[src/rtl/cache_pkg.sv]
// -----------------------------------------------------------------------------
// cache_pkg
// Shared definitions for the data cache and its refill controller.
//   refill_state_t : refill FSM states (IDLE, REQ, WAIT, FILL)
//   BYTE_OFF_BITS / WORD_OFF_BITS / WORDS_PER_LINE : line geometry
//   get_index / get_tag : split a byte address into set index and tag, so the
//                         cache and the refill path always agree on the split
// -----------------------------------------------------------------------------
package cache_pkg;

    localparam int ADDR_BITS      = 32;
    localparam int BYTE_OFF_BITS  = 2;
    localparam int WORD_OFF_BITS  = 2;
    localparam int WORDS_PER_LINE = 4;
    localparam int LINE_OFF_BITS  = BYTE_OFF_BITS + WORD_OFF_BITS;

    typedef enum logic [1:0] {
        IDLE,
        REQ,
        WAIT,
        FILL
    } refill_state_t;

    // Set index sits directly above the byte and word offsets.
    function automatic logic [ADDR_BITS-1:0] get_index(input logic [ADDR_BITS-1:0] addr,
                                                       input int set_bits);
        return (addr >> LINE_OFF_BITS) & ((ADDR_BITS'(1) << set_bits) - ADDR_BITS'(1));
    endfunction

    // Tag is everything above the set index.
    function automatic logic [ADDR_BITS-1:0] get_tag(input logic [ADDR_BITS-1:0] addr,
                                                     input int set_bits);
        return addr >> (LINE_OFF_BITS + set_bits);
    endfunction

endpackage

[src/rtl/refill_line_buffer.sv]
// -----------------------------------------------------------------------------
// refill_line_buffer
// Holds the words of one cache line while they trickle in from main memory.
// Ports:
//   clk, rst        : clock, synchronous active-high reset (clears all words)
//   wr_en           : write wr_data into the word selected by wr_sel
//   wr_sel[1:0]     : word slot to write
//   wr_data         : incoming memory word
//   word0..word3    : all buffered words in parallel
// -----------------------------------------------------------------------------
module refill_line_buffer
    import cache_pkg::*;
#(
    parameter int DATA_WIDTH = 32
) (
    input  logic                  clk,
    input  logic                  rst,
    input  logic                  wr_en,
    input  logic [1:0]            wr_sel,
    input  logic [DATA_WIDTH-1:0] wr_data,
    output logic [DATA_WIDTH-1:0] word0,
    output logic [DATA_WIDTH-1:0] word1,
    output logic [DATA_WIDTH-1:0] word2,
    output logic [DATA_WIDTH-1:0] word3
);

    logic [DATA_WIDTH-1:0] words [WORDS_PER_LINE];

    // One slot is written per returning memory beat; reset wipes the whole
    // line so an aborted refill can never leak stale words into a later fill.
    always_ff @(posedge clk) begin
        if (rst) begin
            for (int i = 0; i < WORDS_PER_LINE; i++) begin
                words[i] <= '0;
            end
        end else if (wr_en) begin
            words[wr_sel] <= wr_data;
        end
    end

    assign word0 = words[0];
    assign word1 = words[1];
    assign word2 = words[2];
    assign word3 = words[3];

endmodule

[src/rtl/cache_refill_ctrl.sv]
// -----------------------------------------------------------------------------
// cache_refill_ctrl
// Read-miss handler for a write-through, no-allocate data cache. On a read miss
// it stalls the pipeline, fetches the 4-word line one word at a time from main
// memory, then writes the whole line into the cache with a single fill strobe.
// Ports:
//   clk, rst                     : clock, synchronous active-high reset
//   req_valid/req_we/req_addr    : load/store request from the pipeline
//   hit                          : cache tag match for req_addr
//   stall                        : freeze pipeline (combinational)
//   mem_ren/mem_addr             : one-cycle word read request to memory
//   mem_rdata/mem_rvalid         : memory read return
//   fill_we/fill_index/fill_tag  : one-cycle line write into the cache
//   fill_d0..fill_d3             : line words 0..3 for the fill
//   miss_count                   : saturating count of read misses
// -----------------------------------------------------------------------------
module cache_refill_ctrl #(
    parameter int DATA_WIDTH     = 32,
    parameter int SET_BITS       = 3,
    parameter int WORDS_PER_LINE = 4
) (
    input  logic                           clk,
    input  logic                           rst,
    input  logic                           req_valid,
    input  logic                           req_we,
    input  logic [DATA_WIDTH-1:0]          req_addr,
    input  logic                           hit,
    output logic                           stall,
    output logic                           mem_ren,
    output logic [DATA_WIDTH-1:0]          mem_addr,
    input  logic [DATA_WIDTH-1:0]          mem_rdata,
    input  logic                           mem_rvalid,
    output logic                           fill_we,
    output logic [SET_BITS-1:0]            fill_index,
    output logic [DATA_WIDTH-4-SET_BITS-1:0] fill_tag,
    output logic [DATA_WIDTH-1:0]          fill_d0,
    output logic [DATA_WIDTH-1:0]          fill_d1,
    output logic [DATA_WIDTH-1:0]          fill_d2,
    output logic [DATA_WIDTH-1:0]          fill_d3,
    output logic [DATA_WIDTH-1:0]          miss_count
);

    import cache_pkg::*;

    localparam int TAG_BITS = DATA_WIDTH - LINE_OFF_BITS - SET_BITS;

    refill_state_t                         state;
    logic [WORD_OFF_BITS-1:0]              word_cnt;
    logic [DATA_WIDTH-LINE_OFF_BITS-1:0]   line_base;
    logic [DATA_WIDTH-1:0]                 line_addr;
    logic [DATA_WIDTH-1:0]                 line_w0, line_w1, line_w2, line_w3;
    logic                                  read_miss;
    logic                                  capture;
    logic                                  last_word;
    logic                                  unused_offset_bits;

    // The offset bits of the request never matter: a refill always fetches
    // the whole line starting at word 0.
    assign unused_offset_bits = ^req_addr[LINE_OFF_BITS-1:0];

    assign read_miss = req_valid & ~req_we & ~hit;
    assign capture   = (state == WAIT) & mem_rvalid;
    assign last_word = (word_cnt == WORD_OFF_BITS'(WORDS_PER_LINE - 1));
    assign line_addr = {line_base, {LINE_OFF_BITS{1'b0}}};

    // Stall has to rise in the very cycle the miss is seen, before the FSM
    // has left IDLE, so it is built from the live request as well as state.
    assign stall    = (state != IDLE) | read_miss;
    assign mem_addr = {line_base, word_cnt, {BYTE_OFF_BITS{1'b0}}};

    refill_line_buffer #(
        .DATA_WIDTH (DATA_WIDTH)
    ) u_line_buffer (
        .clk     (clk),
        .rst     (rst),
        .wr_en   (capture),
        .wr_sel  (word_cnt),
        .wr_data (mem_rdata),
        .word0   (line_w0),
        .word1   (line_w1),
        .word2   (line_w2),
        .word3   (line_w3)
    );

    // Refill FSM with registered strobes. mem_ren is raised on the edge that
    // enters REQ and fill_we on the edge that enters FILL, so each is high for
    // exactly that one state. The fill words are snapshotted on the edge that
    // delivers the last beat; that beat is still being written into the
    // buffer, so it is taken straight from mem_rdata.
    always_ff @(posedge clk) begin
        if (rst) begin
            state      <= IDLE;
            word_cnt   <= '0;
            line_base  <= '0;
            miss_count <= '0;
            mem_ren    <= 1'b0;
            fill_we    <= 1'b0;
            fill_index <= '0;
            fill_tag   <= '0;
            fill_d0    <= '0;
            fill_d1    <= '0;
            fill_d2    <= '0;
            fill_d3    <= '0;
        end else begin
            mem_ren <= 1'b0;
            fill_we <= 1'b0;
            case (state)
                IDLE: begin
                    if (read_miss) begin
                        line_base <= req_addr[DATA_WIDTH-1:LINE_OFF_BITS];
                        word_cnt  <= '0;
                        if (miss_count != '1) begin
                            miss_count <= miss_count + 1'b1;
                        end
                        mem_ren <= 1'b1;
                        state   <= REQ;
                    end
                end
                REQ: begin
                    state <= WAIT;
                end
                WAIT: begin
                    if (mem_rvalid) begin
                        if (last_word) begin
                            fill_we    <= 1'b1;
                            fill_index <= SET_BITS'(get_index(ADDR_BITS'(line_addr), SET_BITS));
                            fill_tag   <= TAG_BITS'(get_tag(ADDR_BITS'(line_addr), SET_BITS));
                            fill_d0    <= (word_cnt == 2'd0) ? mem_rdata : line_w0;
                            fill_d1    <= (word_cnt == 2'd1) ? mem_rdata : line_w1;
                            fill_d2    <= (word_cnt == 2'd2) ? mem_rdata : line_w2;
                            fill_d3    <= (word_cnt == 2'd3) ? mem_rdata : line_w3;
                            state      <= FILL;
                        end else begin
                            word_cnt <= word_cnt + 1'b1;
                            mem_ren  <= 1'b1;
                            state    <= REQ;
                        end
                    end
                end
                FILL: begin
                    state <= IDLE;
                end
                default: begin
                    state <= IDLE;
                end
            endcase
        end
    end

endmodule

[config.mk]
export PLATFORM = ihp-sg13g2
export DESIGN_NAME = cache_refill_ctrl
export DESIGN_NICKNAME = d
export VERILOG_FILES = /design/src/rtl/cache_pkg.sv /design/src/rtl/refill_line_buffer.sv /design/src/rtl/cache_refill_ctrl.sv
export SDC_FILE = /design/constraint.sdc
export NUM_CORES = 1
export LEC_CHECK = 0
export BUFFER_PORTS_ARGS = -buffer_cell sg13g2_buf_2
export CAP_MARGIN = 10
export CELL_PAD_IN_SITES_DETAIL_PLACEMENT = 0
export CELL_PAD_IN_SITES_GLOBAL_PLACEMENT = 1
export CORE_MARGIN = 24
export CORE_UTILIZATION = 47
export CTS_BUF_LIST = sg13g2_buf_4 sg13g2_buf_8 sg13g2_buf_16
export DETAILED_ROUTE_END_ITERATION = 10
export PLACE_DENSITY_LB_ADDON = 0.2
export SYNTH_ARGS = -nofsm -noshare
export SYNTH_HDL_FRONTEND = slang
export SYNTH_SLANG_ARGS = --single-unit
[constraint.sdc]
create_clock -name clk -period 3.5 [get_ports clk]
set_input_delay 0 -clock clk [delete_from_list [all_inputs] [get_ports clk]]
set_output_delay 0 -clock clk [all_outputs]
set_load 0.005 [all_outputs]
==> results of run 1 <==
power breakdown:
part           switching, mW  internal (mW)
clock                   1.02           1.85
combinational          0.130         0.0970
sequential           0.00783           4.94
routing by layer:
layer,wire (um),part of all wire [%],vias up
Metal1,-,-,6238
Metal5,0,0,-
Metal3,24360,43,119
Metal4,1005,1.8,0
Metal2,31400,55,5027
kinds of logic (layout without fill, tap and decap cells):
group                     after synthesis  in the layout
muxes                                  14             14
and+or+nand+nor                       692            692
AOI/OAI and AO/OA                     313            313
xor gates and xnor gates                1              1
buffers and inverters                 129            557
other                                   2            320
DFF                                   318            318
cell type report:
| class | count | area, um^2 |
|---|---|---|
| inverters | 12 | 65.32 |
| repair buffers | 495 | 4710 |
| multi-input cells | 1020 | 8635 |
| clock inverters | 1 | 7.258 |
| flip-flops and latches | 318 | 15580 |
| clock buffers | 49 | 2027 |
| fillers | 2689 | 19130 |
| tie cells | 320 | 2322 |
final timing paths:
kind | from | slack, ns | depth (start not counted) | end
setup / recovery | state[1] | 1.56 | 7 | u_line_buffer.words[1][27]
setup reg to reg | state[1] | 1.56 | 7 | u_line_buffer.words[1][27]
hold reg to reg | u_line_buffer.words[1][17] | 0.29 | 2 | fill_d1[17]
hold / removal | req_valid | 0.1 | 4 | miss_count[0]
repair_timing:
item | 4_1_cts | 5_1_grt
hold buffers | 63 | 0
hold endpoints to repair | 162 | 0
gates resized for setup | 0 | 0
worst register-to-register path, delay by kind of cell, from the launching register on:
family,cells,stage delay [ns]
buf+inv,3,0.64
flops,1,0.23
compound gates,1,0.05
simple gates,3,0.90
flip-flops by register name, indices dropped and copies added, names as in the netlist:
register and flops:
fill_d3 32, u_line_buffer.words 96, fill_d2 32, miss_count 32, state 2, fill_tag 25
mem_ren 1, fill_index 3, fill_d1 32, word_cnt 2, fill_d0 32, fill_we 1
line_base 28
cells in the mapped netlist (all sizes together), types with 10 or more instances:
cell type,instances
nand2,473
dfrbpq,318
a21oi,203
buf,117
o21ai,105
nand2b,96
nor2,35
mux2,14
nand3,14
nor3,14
inv,12
nand4,12
nor2b,12
or3,10
per-stage QoR:
step / setup slack (ns) / power, mW / hold slack (ns) / cell area [um^2]
2_1_floorplan: 2.078 / 5.089 / 0.08146 / 27480
3_3_place_gp: 1.559 / 5.170 / 0.1731 / 30280
3_5_place_dp: 1.531 / 5.170 / 0.1721 / 30280
4_1_cts: 1.518 / 8.078 / 0.08988 / 33350
5_1_grt: 1.290 / 8.236 / 0.1184 / 33350
6_report: 1.556 / 8.045 / 0.09855 / 33350
==> results.json, run 1 <==
{
  "fin_skew_ns": 0.006971,
  "core_um2": 52470,
  "drv_fanout": 0,
  "clk_pin_slew_ns": 0.03,
  "ys_types": 32,
  "max-slew-margin-rel_pct": 65.14,
  "busiest_layer": "Metal2",
  "critPathTopFamily": "simple AND/OR/NAND/NOR gates",
  "rsz0062_at_grt": "false",
  "start_util_pct": 47.98,
  "overflow": 0,
  "hold_path_class": "in2reg",
  "outcome": "completed",
  "use_metal2_pct": 23.53,
  "arrival_ns": 2.12,
  "synth_compound_area_share_pct": 11.37,
  "cts_sinks": 318,
  "setup_viol": 0,
  "critPathBufInv": 3,
  "worstSetupPathType": "reg2reg",
  "peakVddDrop_v": 0.01446,
  "io_pins": 293,
  "fin_cells": 2215,
  "slew_viol_final": 0,
  "dieArea_um2": 78080,
  "grt_pass1_wl_mm": 84.56,
  "crit_path_start_kind": "flop",
  "drc_errors": 0,
  "min_period_over_period_pct": 55.53,
  "synth_comb_area_leader": "simple AND/OR/NAND/NOR gates",
  "hold_viol_final": 0,
  "fp.dieH_um": 279.4,
  "initialDrtViolationCount": 489,
  "num_rows": 60,
  "cap_violations": 0,
  "numCtsBuffers": 49,
  "post_synth_xor_area_fraction_pct": 0.05766,
  "wl_per_cell_um": 25.63,
  "postCtsSetupBuffers": 0,
  "cp_max_fo": 8,
  "path_cells": "nand3b_1 -> buf_1 -> nor4_1 -> buf_1 -> buf_1 -> nand2_1 -> o21ai_1",
  "clkLatencyLatePin_ns": 0.31,
  "cts_max_level": 3,
  "die_x_um": 279.4,
  "avgSynthCellArea_um2": 17.14,
  "yosysTopAreaCell": "dfrbpq_1",
  "dr.pass1.iters": 4,
  "grt_pass1_vias": 11810,
  "drive_gt1_share_pct": 15.58,
  "ant_nets": 0,
  "taps": 0,
  "min_period_ns": 1.944,
  "synth_top_area_share_pct": 61.88,
  "gr-usage-metal3_pct": 14.58,
  "synthCells": 1469,
  "cp.required_ns": 3.68,
  "grt.metal4_usage_pct": 0.1713,
  "synthSimpleGateAreaFrac_pct": 21.87,
  "crit_slowest_cell": "nor4_1",
  "numPortBuffers": 286,
  "synth-warning-count": 1,
  "syn_area_um2": 25170,
  "root_buffer": "buf_8",
  "ys_ff_latch": 318,
  "power_leakage_nw": 1379,
  "synth.top_cells.by_area": "dfrbpq_1 62%, nand2_1 14%, a21oi_1 7.3%",
  "cpPeakStageDelay_ns": 0.69,
  "area_delta_synth_final_pct": 32.45,
  "setup_tns_ns": 0,
  "nNetsFinal": 2286,
  "max_slew.worst_pin.slew_ns": 0.8742,
  "vias_per_cell": 5.140,
  "cts_max_path_buffers": 3,
  "final_common_cell": "nand2_1",
  "hpwl_mm": 44.95,
  "muxShareOfSynthArea_pct": 1.009,
  "dp.cells": 2102,
  "cts_tree": "built",
  "powerDensity_nw_per_um2": 241.3,
  "critPathCaptureType": "flop",
  "grt_usage_pct": 9.337,
  "utilization_pct": 63.55,
  "ys_seq_area_share_pct": 61.88,
  "routabilityCongestion": 0.5554,
  "diodes": 0,
  "vias": 11380,
  "ys.flop_type": "dfrbpq_1",
  "finalWirelength_mm": 56.77,
  "final_cell_mix": "473 x nand2_1, 318 x dfrbpq_1, 318 x tiehi",
  "crit_top_cell": "buf_1",
  "antenna_found_initial": 0,
  "grt_max_degree": 9,
  "fmax_mhz": 514.5
}
Power figures use the tool's default switching activity.
==> run 2, diff against run 1 <==
--- a/config.mk
+++ b/config.mk
@@ -10,7 +10,7 @@
 export CELL_PAD_IN_SITES_DETAIL_PLACEMENT = 0
 export CELL_PAD_IN_SITES_GLOBAL_PLACEMENT = 1
 export CORE_MARGIN = 24
-export CORE_UTILIZATION = 47
+export CORE_UTILIZATION = 44
 export CTS_BUF_LIST = sg13g2_buf_4 sg13g2_buf_8 sg13g2_buf_16
 export DETAILED_ROUTE_END_ITERATION = 10
 export PLACE_DENSITY_LB_ADDON = 0.2
==> constraint.sdc (replaced) <==
create_clock -name clk -period 1.95 [get_ports clk]
set_input_delay 0 -clock clk [delete_from_list [all_inputs] [get_ports clk]]
set_output_delay 0 -clock clk [all_outputs]
set_load 0.005 [all_outputs]
==> run 2 against run 1 <==
Against the previous run: clock power increased by 80%; first-iteration DRC count increased by 16%; clock skew increased by 0.0033 ns; final cell count increased by 1.0%; utilization decreased by 3.7 points; cell area increased by 0.50%; critical endpoint is now line_base[1]; largest power group unchanged; highest routed layer is now Metal5.
==> results.json, run 2 (same netlist as run 1, synthesis figures left out) <==
{
  "max_slew.worst_pin.slew_ns": 0.3318,
  "overflow": 0,
  "crit_slowest_cell": "nand3_1",
  "vias": 11580,
  "cts_sinks": 318,
  "taps": 0,
  "nNetsFinal": 2309,
  "fin_cells": 2238,
  "final_area_um2": 33510,
  "area_delta_synth_final_pct": 33.11,
  "cp_max_fo": 8,
  "postCtsSetupBuffers": 0,
  "seq_area_um2": 15580,
  "grt_pass1_wl_mm": 85.36,
  "fin_skew_ns": 0.01028,
  "crit_path_start_kind": "flop",
  "cts_tree": "built",
  "slew_viol_final": 0,
  "crit_top_cell": "buf_1",
  "min_period_ns": 1.573,
  "worstSetupPathType": "reg2reg",
  "multiInputGateArea_um2": 8635,
  "pre_cts_ws_ns": 0.3570,
  "fmax_mhz": 635.8,
  "setup_tns_ns": 0,
  "hold_path_class": "in2reg",
  "core_um2": 56020,
  "hold_viol_final": 0,
  "cts_hold_buf": 62,
  "antenna_found_initial": 0,
  "setup_viol": 0,
  "arrival_ns": 1.75,
  "grt_usage_pct": 8.888,
  "num_rows": 62,
  "power_leakage_nw": 1586,
  "dr.pass1.iters": 5,
  "initialDrtViolationCount": 566,
  "path_cells": "nor2_1 -> nand3_1 -> buf_1 -> buf_1 -> buf_1 -> buf_1 -> nand2_1 -> a21oi_1",
  "cp.required_ns": 2.13,
  "place_area_um2": 30460,
  "dp.cells": 2126,
  "ant_nets": 0,
  "max_flop_register": "u_line_buffer.words",
  "clkLatencyLatePin_ns": 0.31,
  "cts_max_level": 3,
  "clk_pin_slew_ns": 0.03,
  "drc_errors": 0,
  "numCtsBuffers": 49,
  "drv_fanout": 0,
  "max-slew-margin-rel_pct": 86.77,
  "layout_setup_ws_ns": 0.3771,
  "grt_max_degree": 9,
  "largest_register_ffs": 96,
  "wl_per_cell_um": 25.58,
  "final_common_cell": "nand2_1",
  "hpwl_mm": 45.26,
  "cts_resized": 0,
  "diodes": 0,
  "finalWirelength_mm": 57.26,
  "start_util_pct": 44.94,
  "dieArea_um2": 82480,
  "io_pins": 293,
  "final_cell_mix": "473 x nand2_1, 318 x dfrbpq_1, 318 x tiehi",
  "die_x_um": 287.2,
  "num-fill-cells": 2995,
  "root_buffer": "buf_8",
  "rsz0062_at_grt": "false",
  "critPathTopFamily": "buffers and inverters",
  "critPathBufInv": 4,
  "grt_pass1_vias": 12030,
  "vias_per_cell": 5.175,
  "powerDensity_nw_per_um2": 431.4,
  "cpPeakStageDelay_ns": 0.30,
  "power.total_mw": 14.46,
  "min_period_over_period_pct": 80.66,
  "cts_max_path_buffers": 3,
  "outcome": "completed",
  "drive_gt1_share_pct": 15.59,
  "critPathCaptureType": "flop",
  "routabilityCongestion": 0.5599,
  "fp.dieH_um": 287.2,
  "numPortBuffers": 286,
  "cap_violations": 0,
  "peakVddDrop_v": 0.01294
}
[run 2: cell count changes in the layout (fill, tap and decap cells not counted), sizes merged]
cell,change
buf,+24
dlygate4sd3,-1
[run 2: final timing paths]
path / start / endpoint / slack, ns / depth (start not counted)
setup / recovery: state[1] / line_base[1] / 0.38 / 8
hold / removal: rst / fill_d2[0] / 0.03 / 3
setup reg to reg: state[1] / line_base[1] / 0.38 / 8
hold reg to reg: u_line_buffer.words[1][28] / fill_d1[28] / 0.29 / 2
[run 2: worst register-to-register path, delay by kind of cell, from the launching register on]
family                 cells  stage delay, ns
buffers and inverters      4            0.68
AOI/OAI and AO/OA          1            0.06
DFF                        1            0.21
and+or+nand+nor            3            0.49
[run 2: cell type report]
| type | instances | share of cell area (%) |
|---|---|---|
| clock inverter | 1 | 0.02166 |
| multi-input combinational | 1020 | 25.77 |
| inverter | 12 | 0.1949 |
| clock buffer | 49 | 6.048 |
| timing repair buffer | 518 | 14.55 |
| tie | 320 | 6.931 |
| sequential | 318 | 46.49 |
[run 2: where the power goes]
group	internal (mW)	switching (mW)
logic	0.174	0.233
registers	8.87	0.0139
clock network	3.31	1.85
total	12.4	2.09
[run 2: stage by stage]
| step | hold WS (ns) | util [%] |
|---|---|---|
| 2_1_floorplan | 0.08146 | - |
| 3_3_place_gp | 0.1718 | 54.38 |
| 3_5_place_dp | 0.1724 | 54.38 |
| 4_1_cts | 0.03297 | 59.82 |
| 5_1_grt | 0.05133 | 59.82 |
| 6_report | 0.03472 | 59.82 |
[run 2: routing by layer]
| layer | wire length [um] | vias up | share of wire, % | GRT usage, % |
|---|---|---|---|---|
| Metal2 | 31090 | 5147 | 54 | 21.95 |
| Metal1 | - | 6309 | - | - |
| Metal5 | 3 | - | 0.0052 | 0 |
| Metal3 | 25420 | 123 | 44 | 14.30 |
| Metal4 | 745 | 2 | 1.3 | 0.07296 |
==> run 3, diff against run 2 <==
--- a/config.mk
+++ b/config.mk
@@ -10,7 +10,7 @@
 export CELL_PAD_IN_SITES_DETAIL_PLACEMENT = 0
 export CELL_PAD_IN_SITES_GLOBAL_PLACEMENT = 1
 export CORE_MARGIN = 24
-export CORE_UTILIZATION = 44
+export CORE_UTILIZATION = 40
 export CTS_BUF_LIST = sg13g2_buf_4 sg13g2_buf_8 sg13g2_buf_16
 export DETAILED_ROUTE_END_ITERATION = 10
 export PLACE_DENSITY_LB_ADDON = 0.2
==> constraint.sdc (replaced) <==
create_clock -name clk -period 1.39 [get_ports clk]
set_input_delay 0 -clock clk [delete_from_list [all_inputs] [get_ports clk]]
set_output_delay 0 -clock clk [all_outputs]
set_load 0.005 [all_outputs]
==> run 3 against run 2 <==
Against the previous run: maximum frequency rose by 20%; non-clock buffer count rose by 51; die area rose by 8.3%; final cell count rose by 2.3%; sequential share of layout area fell by 0.80 points; via count rose by 0.40%; largest power group unchanged.
==> results.json, run 3 (same netlist as run 1, synthesis figures left out) <==
{
  "outcome": "completed",
  "crit_path_start_kind": "flop",
  "dp.cells": 2169,
  "hpwl_mm": 47.13,
  "clk_pin_slew_ns": 0.03,
  "routabilityCongestion": 0.5587,
  "antenna_found_initial": 0,
  "grt_max_degree": 9,
  "num_rows": 65,
  "cts_max_level": 3,
  "cpPeakStageDelay_ns": 0.31,
  "final_cell_mix": "473 x nand2_1, 319 x buf_2, 318 x dfrbpq_1, 318 x tiehi, 203 x a21oi_1",
  "io_pins": 293,
  "numCtsBuffers": 49,
  "cts_sinks": 318,
  "critPathCaptureType": "flop",
  "arrival_ns": 1.50,
  "core_um2": 61560,
  "fp.dieH_um": 298.9,
  "drv_fanout": 0,
  "start_util_pct": 40.89,
  "clkLatencyLatePin_ns": 0.31,
  "drc_errors": 0,
  "final_area_um2": 34100,
  "wl_per_cell_um": 25.85,
  "max_flop_register": "u_line_buffer.words",
  "initialDrtViolationCount": 460,
  "taps": 0,
  "largest_register_ffs": 96,
  "dr.pass1.iters": 5,
  "slew_viol_final": 0,
  "crit_slowest_cell": "or4_1",
  "diodes": 0,
  "critPathBufInv": 1,
  "fin_skew_ns": 0.01118,
  "numPortBuffers": 286,
  "cp.required_ns": 1.58,
  "vias_per_cell": 5.080,
  "root_buffer": "buf_8",
  "final_common_cell": "nand2_1",
  "die_x_um": 298.9,
  "fmax_mhz": 762.1,
  "ant_nets": 0,
  "hold_viol_final": 0,
  "grt_pass1_wl_mm": 87.49,
  "cp_max_fo": 5,
  "overflow": 0,
  "cts_max_path_buffers": 3,
  "cap_violations": 0,
  "crit_cells": 6,
  "min_period_ns": 1.312,
  "hold_depth": 3,
  "grt_pass1_vias": 12130,
  "dieArea_um2": 89320,
  "vias": 11630,
  "reg2regPathDepth": 6,
  "rsz0062_at_grt": "true",
  "min_period_over_period_pct": 94.40,
  "area_delta_synth_final_pct": 35.45,
  "max_slew.worst_pin.slew_ns": 0.2013,
  "finalWirelength_mm": 59.18,
  "fin_cells": 2289,
  "cts_tree": "built",
  "setup_viol": 0,
  "powerDensity_nw_per_um2": 595.5,
  "critPathTopFamily": "simple AND/OR/NAND/NOR gates",
  "hold_path_class": "in2reg",
  "power_leakage_nw": 1894,
  "place_area_um2": 30960,
  "utilization_pct": 55.39,
  "worstSetupPathType": "reg2reg",
  "drive_gt1_share_pct": 17.04,
  "path_cells": "nand4_1 -> or4_1 -> nor3_2 -> buf_1 -> nor3_1 -> mux2_1",
  "max-slew-margin-rel_pct": 91.97,
  "nNetsFinal": 2360,
  "peakVddDrop_v": 0.03326,
  "grt_usage_pct": 8.461
}
[run 3: layout make-up]
cell class,count,area [um^2]
inverter,12,65.32
clock buffer,49,2027
timing repair buffer,569,5461
fill,3458,27460
sequential,318,15580
multi-input combinational,1020,8638
clock inverter,1,7.258
tie,320,2322
[run 3: per-layer routing]
metal | GRT usage (%) | routed length, um | vias to the layer above
Metal5 | 0 | 0 | -
Metal4 | 0 | 596 | 0
Metal3 | 13.74 | 26440 | 106
Metal2 | 20.79 | 32140 | 5115
Metal1 | - | - | 6406
[run 3: path summary, 6_finish.rpt]
check	slack (ns)	to	start
worst min-delay path	0.04	fill_d2[26]	rst
worst min register to register	0.29	fill_d2[29]	u_line_buffer.words[2][29]
worst max register to register	0.08	miss_count[14]	miss_count[30]
worst max-delay path	0.08	miss_count[14]	miss_count[30]
[run 3: through the flow]
stage                     setup slack, ns  power (mW)  hold WS, ns   TNS, ns
final                             0.07782       20.31      0.04128         0
after global routing             -0.02282       20.82      0.03235  -0.05844
after global placement            0.08140       13.04       0.1707         0
after floorplan                  0.005678       12.81      0.08146         0
after detailed placement          0.03402       13.04       0.1734         0
after CTS                         0.02402       20.42      0.01852         0
[run 3: worst reg2reg max path: cells and delay by family (launching register included)]
kind | cells | stage delay (ns)
buffers and inverters | 1 | 0.13
AND/OR/NAND/NOR | 4 | 0.74
flip-flops | 1 | 0.18
multiplexers | 1 | 0.13
[run 3: what timing repair did]
item / CTS / global route
gates resized for setup: 0 / 7
setup buffers: 0 / 8
setup endpoints to repair: 0 / 114
hold buffers: 62 / 0
hold endpoints to repair: 158 / 0
[run 3: power breakdown]
| group | switching, mW | total [mW] | internal [mW] |
|---|---|---|---|
| clock network | 2.60 | 7.25 | 4.65 |
| logic | 0.338 | 0.593 | 0.254 |
| registers | 0.0177 | 12.5 | 12.4 |
